[config.mk]
export PLATFORM = asap7
export DESIGN_NAME = simram_arbiter
export DESIGN_NICKNAME = d
export VERILOG_FILES = /design/src/rtl/simram_arbiter_pkg.sv /design/src/rtl/simram_rr_sel.sv /design/src/rtl/simram_arbiter.sv
export SDC_FILE = /design/constraint.sdc
export NUM_CORES = 1
export LEC_CHECK = 0
export BUFFER_PORTS_ARGS = -buffer_cell BUFx4_ASAP7_75t_R
export CAP_MARGIN = 20
export CELL_PAD_IN_SITES_DETAIL_PLACEMENT = 0
export CELL_PAD_IN_SITES_GLOBAL_PLACEMENT = 1
export CORE_ASPECT_RATIO = 1.2
export CORE_MARGIN = 0.5
export CORE_UTILIZATION = 32
export CORNER = BC
export CTS_CLUSTER_SIZE = 8
export DETAILED_ROUTE_END_ITERATION = 10
export PLACE_DENSITY_LB_ADDON = 0.05
export SYNTH_ARGS = -nofsm -noshare
export SYNTH_HDL_FRONTEND = slang
export SYNTH_SLANG_ARGS = --single-unit
[constraint.sdc]
# times in ps, capacitances in fF
create_clock -name clock -period 180 [get_ports clock]
set_input_delay 18 -clock clock [delete_from_list [all_inputs] [get_ports clock]]
set_output_delay 18 -clock clock [all_outputs]
set_load 3 [all_outputs]
[src/rtl/simram_arbiter_pkg.sv]
// Shared encodings and default widths for the simram request arbiter.
package simram_arbiter_pkg;

    localparam int AW_DEF     = 8;
    localparam int DW_DEF     = 16;
    localparam int RD_LAT_DEF = 1;

    localparam int ST_IDLE  = 0;
    localparam int ST_ISSUE = 1;
    localparam int ST_WAIT  = 2;
    localparam int ST_DONE  = 3;

    typedef enum logic [3:0] {
        S_IDLE  = 4'(1 << ST_IDLE),
        S_ISSUE = 4'(1 << ST_ISSUE),
        S_WAIT  = 4'(1 << ST_WAIT),
        S_DONE  = 4'(1 << ST_DONE)
    } state_e;

    typedef enum logic {
        GNT_A = 1'b0,
        GNT_B = 1'b1
    } gnt_e;

endpackage

[src/rtl/simram_rr_sel.sv]
// Two-way round-robin pick; on contention the port that did not win last time goes.
module simram_rr_sel
    import simram_arbiter_pkg::*;
(
    input  logic [1:0] req,
    input  gnt_e       last_grant,
    output gnt_e       grant,
    output logic       valid
);

    always_comb begin
        valid = |req;
        grant = GNT_A;
        if (&req)
            grant = (last_grant == GNT_A) ? GNT_B : GNT_A;
        else if (req[1])
            grant = GNT_B;
    end

endmodule

[src/rtl/simram_arbiter.sv]
// Arbitrates ports A/B onto one single-port RAM: grant, issue, wait out read latency, ack.
module simram_arbiter
    import simram_arbiter_pkg::*;
#(
    parameter int AW     = AW_DEF,
    parameter int DW     = DW_DEF,
    parameter int RD_LAT = RD_LAT_DEF
) (
    input  logic          clock,
    input  logic          reset,
    input  logic          a_req_i,
    input  logic          a_we_i,
    input  logic [AW-1:0] a_addr_i,
    input  logic [DW-1:0] a_wdata_i,
    output logic          a_ack_o,
    output logic [DW-1:0] a_rdata_o,
    input  logic          b_req_i,
    input  logic          b_we_i,
    input  logic [AW-1:0] b_addr_i,
    input  logic [DW-1:0] b_wdata_i,
    output logic          b_ack_o,
    output logic [DW-1:0] b_rdata_o,
    output logic [AW-1:0] ram_addr_o,
    output logic [DW-1:0] ram_wr_data_o,
    output logic          ram_wr_en_o,
    output logic          ram_clk_en_o,
    input  logic [DW-1:0] ram_rd_data_i,
    output logic          busy_o
);

    localparam logic [2:0] LAT_LOAD = 3'(RD_LAT - 1);

    state_e        state_q, state_d;
    gnt_e          gnt_q, last_q, sel_gnt;
    logic          sel_vld;
    logic          we_q;
    logic [2:0]    lat_q;
    logic [AW-1:0] addr_q;
    logic [DW-1:0] wdata_q, a_rdata_q, b_rdata_q;

    simram_rr_sel u_sel (
        .req        ({b_req_i, a_req_i}),
        .last_grant (last_q),
        .grant      (sel_gnt),
        .valid      (sel_vld)
    );

    always_comb begin
        state_d = state_q;
        unique case (state_q)
            S_IDLE:  if (sel_vld) state_d = S_ISSUE;
            S_ISSUE: state_d = we_q ? S_DONE : S_WAIT;
            S_WAIT:  if (lat_q == 3'd0) state_d = S_DONE;
            S_DONE:  state_d = S_IDLE;
            default: state_d = S_IDLE;
        endcase
    end

    // RAM stays enabled through WAIT so a pipelined read keeps advancing.
    always_comb begin
        ram_clk_en_o = (state_q == S_ISSUE) || (state_q == S_WAIT);
        ram_wr_en_o  = (state_q == S_ISSUE) && we_q;
        busy_o       = (state_q != S_IDLE);
        a_ack_o      = (state_q == S_DONE) && (gnt_q == GNT_A);
        b_ack_o      = (state_q == S_DONE) && (gnt_q == GNT_B);
    end

    always_ff @(posedge clock) begin
        if (reset) begin
            state_q   <= S_IDLE;
            gnt_q     <= GNT_A;
            last_q    <= GNT_B;
            we_q      <= 1'b0;
            lat_q     <= 3'd0;
            addr_q    <= '0;
            wdata_q   <= '0;
            a_rdata_q <= '0;
            b_rdata_q <= '0;
        end else begin
            state_q <= state_d;
            case (state_q)
                S_IDLE: begin
                    if (sel_vld) begin
                        gnt_q   <= sel_gnt;
                        last_q  <= sel_gnt;
                        we_q    <= (sel_gnt == GNT_A) ? a_we_i    : b_we_i;
                        addr_q  <= (sel_gnt == GNT_A) ? a_addr_i  : b_addr_i;
                        wdata_q <= (sel_gnt == GNT_A) ? a_wdata_i : b_wdata_i;
                    end
                end
                S_ISSUE: lat_q <= LAT_LOAD;
                S_WAIT: begin
                    if (lat_q == 3'd0) begin
                        if (gnt_q == GNT_A) a_rdata_q <= ram_rd_data_i;
                        else                b_rdata_q <= ram_rd_data_i;
                    end else begin
                        lat_q <= lat_q - 3'd1;
                    end
                end
                default: ;
            endcase
        end
    end

    assign ram_addr_o    = addr_q;
    assign ram_wr_data_o = wdata_q;
    assign a_rdata_o     = a_rdata_q;
    assign b_rdata_o     = b_rdata_q;

`ifndef SYNTHESIS
    always_ff @(posedge clock)
        assert (RD_LAT >= 1 && RD_LAT <= 7)
        else $error("simram_arbiter: RD_LAT=%0d outside 1..7", RD_LAT);
`endif

endmodule

# Yosys cells after proc, flatten, opt, wreduce, memory -nomap -nowiden
# Index checks and enable logic that the tools add are counted.
# totals
output_inout_bits	61
word_cells	44
input_bits	70
register_bits	66
# classes
bitwise_logic	1
add_sub_neg	1
n_mux	12
n_reduce_logical	13
eq_ne	8
# ops
cell	count
2-to-1 mux 16 bit	1
2-to-1 mux 4 bit	3
case mux 4 bit (3 select lines)	1
2-to-1 mux 8 bit	1
AND reduction 2 bit	4
case mux 3 bit (2 select lines)	1
AND reduction 3 bit	2
equality test 4 x 1 -> 1 bit, second input constant	1
equality test 4 x 2 -> 1 bit, second input constant	1
equality test 4 x 3 -> 1 bit, second input constant	1
equality test 4 bit, second input constant	1
2-to-1 mux 1 bit	4
!= test 2 bit, second input constant	2
!= test 4 x 1 -> 1 bit, second input constant	1
logical AND 1 bit	3
zero test 3 bit	1
2-to-1 mux 3 bit	1
subtractor 3 x 1 -> 3 bit, second input constant	1
!= test 2 x 1 -> 1 bit, second input constant	1
nonzero test 2 bit	1
OR reduction 2 bit	1
logical OR 1 bit	1
NOT 1 bit	1

# Logic depth before layout (Yosys ltp)
# Gate-level depths: netlist of run 1.
# logic_depth
ltp_word	3
mapped_depth	7
mapped_depth_nobuf	4

# Modules after synthesis
# Synthesis of run 1 repeated with hierarchy kept, for this count alone.
# hier_totals
hier_cells	368
hier_area_um2	46.598
# by_module_without_submodules
mod	seq_area_each_um2	n_inst	cells_each	area_each_um2
simram_arbiter	19.246	1	365	46.335
simram_rr_sel	0.000	1	3	0.262

# Least setup slack after synthesis of run 1
# No wires, ideal clock.
# synth_path
path_kind	register -> register
from	register state_q[0]
to	register b_rdata_q[11] (netlist: b_rdata_o[11])
t_arrival_ps	164.3
path_slack_ps	0.5
path_stages_with_launch	7
cell_sequence	DFFHQNx1 > NAND2x1 > OR5x1 > BUFx2 > BUFx3 > NAND2x1 > OA211x2
# synth_via
elab_chain_cells	2
# synth_rtl
element	line_no	source
start: declaration	simram_arbiter.sv:33	state_e state_q, state_d;
start signal: assignment	simram_arbiter.sv:80	state_q <= state_d;
equality test 4 x 3 -> 1 bit	simram_arbiter.sv:81	case (state_q)
AND reduction 3 bit (no source line)	n/a	
end signal: assignment	simram_arbiter.sv:95	else b_rdata_q <= ram_rd_data_i;
end: declaration	simram_arbiter.sv:39	logic [DW-1:0] wdata_q, a_rdata_q, b_rdata_q;
# Every way passes these cells.
# A chain may end at the register's enable or synchronous reset.

# Final worst setup path of run 1
# layout_path
from	register state_q[2]
to	output ram_clk_en_o
# layout_via
elab_chain_cells	2
word_cells_on_any_way	3
cone_classes	eq/ne (2); reduce/logical (1)
# layout_rtl
element	line_no	source
equality test 4 x 2 -> 1 bit / equality test 4 x 3 -> 1 bit (equally long branches)	simram_arbiter.sv:61	ram_clk_en_o = (state_q == S_ISSUE) || (state_q == S_WAIT);
logical OR 1 bit (*)	simram_arbiter.sv:61	
end: declaration	simram_arbiter.sv:26	output logic ram_clk_en_o,
# Every way passes the cells marked *; elsewhere a longest branch is shown, timed or not.

==> results.md, run 1 <==
* Outcome: finished with violations
* Violations in the final reports: setup timing
* FILL cells at 778
* Max-cap violation count at 0
* Die span in x at about 12 microns
* Share of post-route cells with drive strength above 1 at 54.1%
* Final hold vios at 0
* Switching part of the total at between 20% and 30%
* Std cell rows at 48
* Req. time, crit path at ~160 ps
* Via count of the routed design at 3681
* Clock Sinks at 66
* Synthesized-area fraction occupied by xor and xnor cells at less than 1%
* Fraction of the mapped netlist area in adder cells at 0%
* Final setup fails at 3
* Biggest fanout along the worst timing path at 4
* Post-layout power at 1.60 mW
* Cell accounting for the most synthesized area: DFFHQNx1
* Area grow syn2layout at 43.2%
* Setup skew after layout at 2.25 ps
* End-of-flow core utilization at a little under half
* M4 Track Usage GR at 3.02%
* Netlist cell types at 27
* Fin crit share at 106%
* Placed wire-length estimate after detailed placement at just over 700 microns
* Final weighted congestion in routability-driven placement at 0.509
* Nets in the synthesized netlist at roughly 440
* Overflow after GRT at 0
* Part of the total power dissipated in combinational logic at between 20% and 30%
* Achievable Freq at between 5000 and 6000 MHz
* Post-synthesis register bit count at 66
* CTS tree: built
* Hold WS at roughly 2.4 ps
* Maximum ir drop on the vdd rail at 6.99 mV
* Multi-input gate area at between 20 and 25 sq um
* Main area contributors after synthesis: DFFHQNx1 (42%), NAND2x1 (11%), OA211x2 (8.1%)
* Internal power at approximately 1.1 mW
* DRC violation count after routing at 0
* WS Path Type: flip-flop to primary output
* Largest net degree at the start of global routing at 35
* Number of nets in the finished design at 592
* Setup repair after global routing missed its margin: yes
* Proportion of netlist area held by the largest area contributor at 41.7%
* Clock root buffer: BUFx4
* Fraction of the mapped netlist area in simple logic gates at a little over a quarter
* Final Max Tran Viols at 0
* Total of buffers placed on input and output ports at 130
* Global Route M3 Usage at 14.7%
* First-pass GRT wire length at 1.61 mm
* Switching pwr at 0.448 mW
* Worst-case headroom to the max-slew limit at around 83%
* Startpoint class of the critical path: flip-flop
* Height of the chip at between 10 and 15 microns
* Latest clock arrival within the worst-skew pair at ~46 ps
* Violation count after the first detailed-route iteration at between 60 and 70
* Main synth FF type: DFFHQNx1
* Mapped Cells at 365
* Wire length reported by the detailed router at roughly 1.0 mm
* Initial Util at 32.6%
* Global routing usage summed across all routing layers at under 10%
* Core Region at between 100 and 150 sq um
* Highest-delay cell along the critical path: DFFHQNx1
* Storage element area at 19.2 sq um
* Netlist area before placement at about 46 sq um
* Data arrival time of the critical path at ~170 ps
* Via count of the first global-routing pass at 3674
* Min-delay worst type: input port to flip-flop
* Ports at ~130
* Power Density at roughly 24000 mW/mm^2
* Crit path buf inv count at 3
* Crit path time final at between 150 and 200 ps
* Average via count per standard cell at roughly 6
* Bufs on Longest Clock Path at 2
* DRT antenna net count at 0
* Global Route M2 Usage at approximately 15%
* Worst-path cell chain: BUFx3 > XNOR2x2 > OR2x2 > INVx2 > BUFx6f
* Delay of the slowest cell on the worst path at about 42 ps
* Synth warn at 1
* Top Usage Layer GRT: M2
* Sequential element share of the synthesized area at 41.7%
* Proportion of register bits with asynchronous set or reset after synthesis at 0%
* Fraction of the mapped netlist area in compound gates at 18.5%
* Largest family of logic cells by synthesized area: simple AND/OR/NAND/NOR gates
* Final worst-path setup slack at -10.4 ps
* Post-CTS clock slew at the launch and capture registers of the worst setup and hold paths at 17 ps
* Lkg Pwr at about 44 nW
* Category of the worst setup path capture point: primary output
* Cell family contributing the most delay on the critical path: flip-flops
* Post-Syn Area per Cell at approximately 0.13 sq um
* Die Outline Area at approximately 170 sq um
* Antenna fix cells at 0
* Post-DR wirelength/cell at between 1.5 and 2 microns
* Deepest level of the CTS H-tree at 3
* Top library cells by usage in the layout, fill and taps aside: BUFx4 (134), DFFHQNx1 (66), INVx1 (65)
* Number of buffers created by CTS at 9
* Fraction of power consumed by the clock network at between 30% and 40%
* Number of optimization iterations in the first detailed-route pass at 4
* Slew @ Worst Pin at approximately 53 ps
* Relative contribution of sequential cells to total power at between 40% and 50%
* Most common library cell in the layout ignoring fill and taps: BUFx4
==> logic make-up (layout without fill, tap and decap cells) <==
logic type	count (synthesis)	after routing
flip-flops	66	66
AO/OA/AOI/OAI	68	68
buffers and inverters	96	258
AND/OR/NAND/NOR	134	134
XOR/XNOR	1	1
==> cell type report <==
cell class                 count  area share (%)
sequential                    66            29.1
timing repair buffer         173            26.2
clock buffer                  11            2.72
inverter                      69            4.66
tap                           96            4.24
multi-input combinational    203            32.5
clock inverter                 5           0.552
==> power groups by stage <==
stage	clock (mW)	combinational [mW]	sequential [mW]
floorplan	0	0.287	0.671
global placement	0	0.415	0.672
detailed placement	0	0.415	0.672
CTS	0.510	0.438	0.652
global route	0.524	0.466	0.654
finish	0.502	0.445	0.651
==> flip-flops by register name (all words and copies together) (netlist names) <==
signal,cells
gnt_q,1
lat_q,3
we_q,1
last_q,1
state_q,4
ram_wr_data_o,16
b_rdata_o,16
ram_addr_o,8
a_rdata_o,16
==> repair_timing <==
action / 4_1_cts / 5_1_grt
endpoints found under the setup margin: 5 / 20
pin swaps: 2 / 1
hold buffers: 18 / 0
gates cloned: 0 / 1
hold endpoints to repair: 35 / 0
setup buffers: 6 / 1
resized for setup: 12 / 5
==> per-layer routing <==
layer,wire [microns],up-vias
M1,-,1528
M2,387,1888
M3,486,202
M4,97,63
M5,55,0
M6,0,0
M7,0,-
==> path summary, 6_finish.rpt <==
check / start / endpoint / slack [ps] / depth (start not counted)
min: a_addr_i[6] / ram_addr_o[6] / 2 / 3
max: state_q[2] / ram_clk_en_o / -10 / 5
min reg2reg: ram_wr_data_o[0] / ram_wr_data_o[0] / 46 / 2
max reg2reg: state_q[0] / ram_wr_data_o[6] / 2 / 5
==> worst register-to-register path: cells and delay by family, from the launching register on <==
family | cells | stage delay [ps]
flops | 1 | 39
simple gates | 2 | 60
compound gates | 1 | 33
buf+inv | 2 | 45
==> metrics by stage <==
stage          setup TNS (ps)  instances  instance area (sq um)  setup WS (ps)
4_1_cts                 -24.1        621                   65.5          -12.0
6_report                -16.3        623                   66.0          -10.4
2_1_floorplan               0        365                   46.1          0.467
3_5_place_dp                0        581                   61.2           6.90
5_1_grt                 -45.1        623                   66.0          -16.5
3_3_place_gp                0        581                   61.2           6.06
==> synthesized netlist by cell type, types with 3 or more instances <==
cell,instances
BUFx2,16
BUFx6f,7
BUFx3,3
AO221x1,25
AND3x2,23
INVx1,68
DFFHQNx1,66
AND4x1,3
NOR2x1,3
AND2x2,29
AO21x1,4
AND3x1,5
OA211x2,32
OR5x1,3
NAND2x1,59
AND5x1,4
Power figures use the tool's default switching activity.
==> inputs of run 2 (changes only) <==
- HOLD_SLACK_MARGIN: not set -> 2.0
- PLACE_DENSITY: not set -> 0.7
- PLACE_DENSITY_LB_ADDON: 0.05 -> not set
==> run 2 against run 1 <==
Against the previous run: cell count up 0.96%; utilization grew 0.56 points; the run still ends with setup timing unresolved; largest power group unchanged; total power down 2.2%; highest routed layer unchanged; maximum frequency grew 2.5%.
==> results.md, run 2 (synthesis gave the netlist of run 1 again) <==
* Most common library cell in the layout ignoring fill and taps: BUFx4 (unchanged)
* Via count of the first global-routing pass at 3507 (was 3674)
* Setup skew after layout at 3.14 ps (was 2.25 ps)
* End-of-flow core utilization at 47.3% (was 46.7%)
* Clock Sinks at 66 (unchanged)
* Final setup fails at 14 (was 3)
* DRC violation count after routing at 0 (unchanged)
* Fin crit share at 103% (was 106%)
* Crit path launch: state_q[2] (unchanged)
* Cell family contributing the most delay on the critical path: flip-flops (unchanged)
* Final weighted congestion in routability-driven placement at 0.539 (was 0.509)
* Setup total negative slack at -29.5 ps (was -16.3 ps)
* Highest-delay cell along the critical path: DFFHQNx1 (unchanged)
* FILL cells at 731 (was 778)
* Wire length reported by the detailed router at 1.02 mm (was 1.03 mm)
* Crit path buf inv count at 3 (unchanged)
* Post-CTS clock slew at the launch and capture registers of the worst setup and hold paths at 16 ps (was 17 ps)
* Placed wire-length estimate after detailed placement at 732 microns (was 726 microns)
* Overflow after GRT at 0 (unchanged)
* Worst-case headroom to the max-slew limit at 76.8% (was 83.4%)
* Largest net degree at the start of global routing at 61 (was 35)
* Data arrival time of the critical path at 168 ps (was 172 ps)
* Number of nets in the finished design at 599 (was 592)
* Core Region at 141 sq um (unchanged)
* Std cell rows at 48 (unchanged)
* Final design instance area without fill at 66.8 sq um (was 66.0 sq um)
* Maximum ir drop on the vdd rail at 10.2 mV (was 6.99 mV)
* Area grow syn2layout at 44.9% (was 43.2%)
* Clock root buffer: BUFx4 (unchanged)
* Die Outline Area at 169 sq um (unchanged)
* Crit path time final at 186 ps (was 190 ps)
* Top library cells by usage in the layout, fill and taps aside: BUFx4 (134), DFFHQNx1 (66), INVx1 (65) (unchanged)
* Deepest level of the CTS H-tree at 3 (unchanged)
* Share of post-route cells with drive strength above 1 at 55.0% (was 54.1%)
* Power Density at 23400 mW/mm^2 (was 24200 mW/mm^2)
* Lkg Pwr at 45.3 nW (was 44.4 nW)
* Final worst-path setup slack at -5.78 ps (was -10.4 ps)
* Final Max Tran Viols at 0 (unchanged)
* Ports at 131 (unchanged)
* Max-cap violation count at 0 (unchanged)
* DRT antenna net count at 0 (unchanged)
* Die span in x at 12.0 microns (unchanged)
* Req. time, crit path at 162 ps (about the same)
* Post-DR wirelength/cell at 1.61 microns (was 1.65 microns)
* Number of optimization iterations in the first detailed-route pass at 4 (unchanged)
* Number of buffers created by CTS at 9 (unchanged)
* Height of the chip at 14.1 microns (unchanged)
* Worst-path cell chain: BUFx3 > XNOR2x2 > OR2x2 > INVx2 > BUFx6f (unchanged)
* Violations in the final reports: setup timing (unchanged)
* Top Usage Layer GRT: M2 (unchanged)
* Slew @ Worst Pin at 74.1 ps (was 53.2 ps)
* Final hold vios at 0 (unchanged)
* Delay of the slowest cell on the worst path at 41 ps (was 42 ps)
* Initial Util at 32.6% (unchanged)
* Latest clock arrival within the worst-skew pair at 45 ps (was 46 ps)
* Violation count after the first detailed-route iteration at 117 (was 68)
* Biggest fanout along the worst timing path at 2 (was 4)
* Startpoint class of the critical path: flip-flop (unchanged)
* Antenna fix cells at 0 (unchanged)
* Launch point of the worst reg-to-reg path: state_q[0] (unchanged)
* Via count of the routed design at 3617 (was 3681)
* Final Instance Count excl. Fillers at 629 (was 623)
* Global routing usage summed across all routing layers at 7.47% (was 7.58%)
* First-pass GRT wire length at 1.61 mm (unchanged)
* Global Route M2 Usage at 16.7% (was 15.5%)
* Post-placement cell area at 61.5 sq um (was 61.2 sq um)
* Min-delay worst type: input port to flip-flop (unchanged)
* CTS tree: built (unchanged)
* Outcome: finished with violations (unchanged)
* Global Route M3 Usage at 13.9% (was 14.7%)
* Setup repair after global routing missed its margin: yes (unchanged)
* Bufs on Longest Clock Path at 2 (unchanged)
* Achievable Freq at 5380 MHz (was 5250 MHz)
* Average via count per standard cell at 5.75 (was 5.91)
* Category of the worst setup path capture point: primary output (unchanged)
* WS Path Type: flip-flop to primary output (unchanged)
* Worst hold start: a_wdata_i[7] (was a_addr_i[6])
* M4 Track Usage GR at 4.00% (was 3.02%)
* Number of placed cells counting well taps at 583 (was 581)
* Total of buffers placed on input and output ports at 130 (unchanged)
## run 2: cell types whose count changed in the layout (fill, tap and decap cells not counted), moves of 2 or more
cell    before  now
BUFx24       2    0
BUFx6f       7   14
BUFx12       0    3
INVx3        5    0
BUFx2       18   22
## run 2: metrics by stage
| stage | setup slack, ps | hold slack (ps) | power [mW] |
|---|---|---|---|
| 2_1_floorplan | 0.467 | 14.4 | 0.958 |
| 3_3_place_gp | 7.99 | 35.7 | 1.09 |
| 3_5_place_dp | 7.56 | 36.0 | 1.09 |
| 4_1_cts | -5.91 | 2.68 | 1.56 |
| 5_1_grt | -11.7 | 2.32 | 1.61 |
| 6_report | -5.78 | 4.33 | 1.56 |
## run 2: worst min-delay path: cells and delay by family
| family | cells | cell delay [ps] |
|---|---|---|
| AOI/OAI and AO/OA | 1 | 17 |
| buffers and inverters | 1 | 15 |
| and+or+nand+nor | 1 | 12 |
## run 2: routing by layer
| metal | routed length (microns) | vias to the layer above |
|---|---|---|
| M7 | 0 | - |
| M6 | 0 | 0 |
| M5 | 27 | 0 |
| M4 | 123 | 45 |
| M3 | 455 | 212 |
| M2 | 408 | 1819 |
| M1 | - | 1541 |
## run 2: path summary, 6_finish.rpt
kind	end	cells after the start	slack, ps
setup / recovery	ram_clk_en_o	5	-6
hold / removal	ram_wr_data_o[7]	3	4
setup reg to reg	ram_addr_o[2]	5	-3
hold reg to reg	ram_wr_data_o[1]	2	46
## run 2: cell type report
| cell class | instances | area, sq um | area share, % |
|---|---|---|---|
| multi-input combinational | 203 | 21.7 | 32.4 |
| sequential | 66 | 19.2 | 28.8 |
| timing repair buffer | 180 | 18.1 | 27.1 |
| inverter | 69 | 3.08 | 4.60 |
| tap | 96 | 2.80 | 4.19 |
| clock buffer | 15 | 1.92 | 2.88 |
## run 2: power breakdown
group	switching, mW	internal [mW]	total [mW]
Clock	0.191	0.264	0.455
Sequential	0.0320	0.621	0.653
Combinational	0.199	0.257	0.456
## run 2: repair_timing
action,CTS,global route
resized for setup,18,7
endpoints found under the hold margin,36,3
endpoints found under the setup margin,5,8
setup buffers,6,2
pin swaps,1,5
hold buffers,18,3
gates cloned,0,2
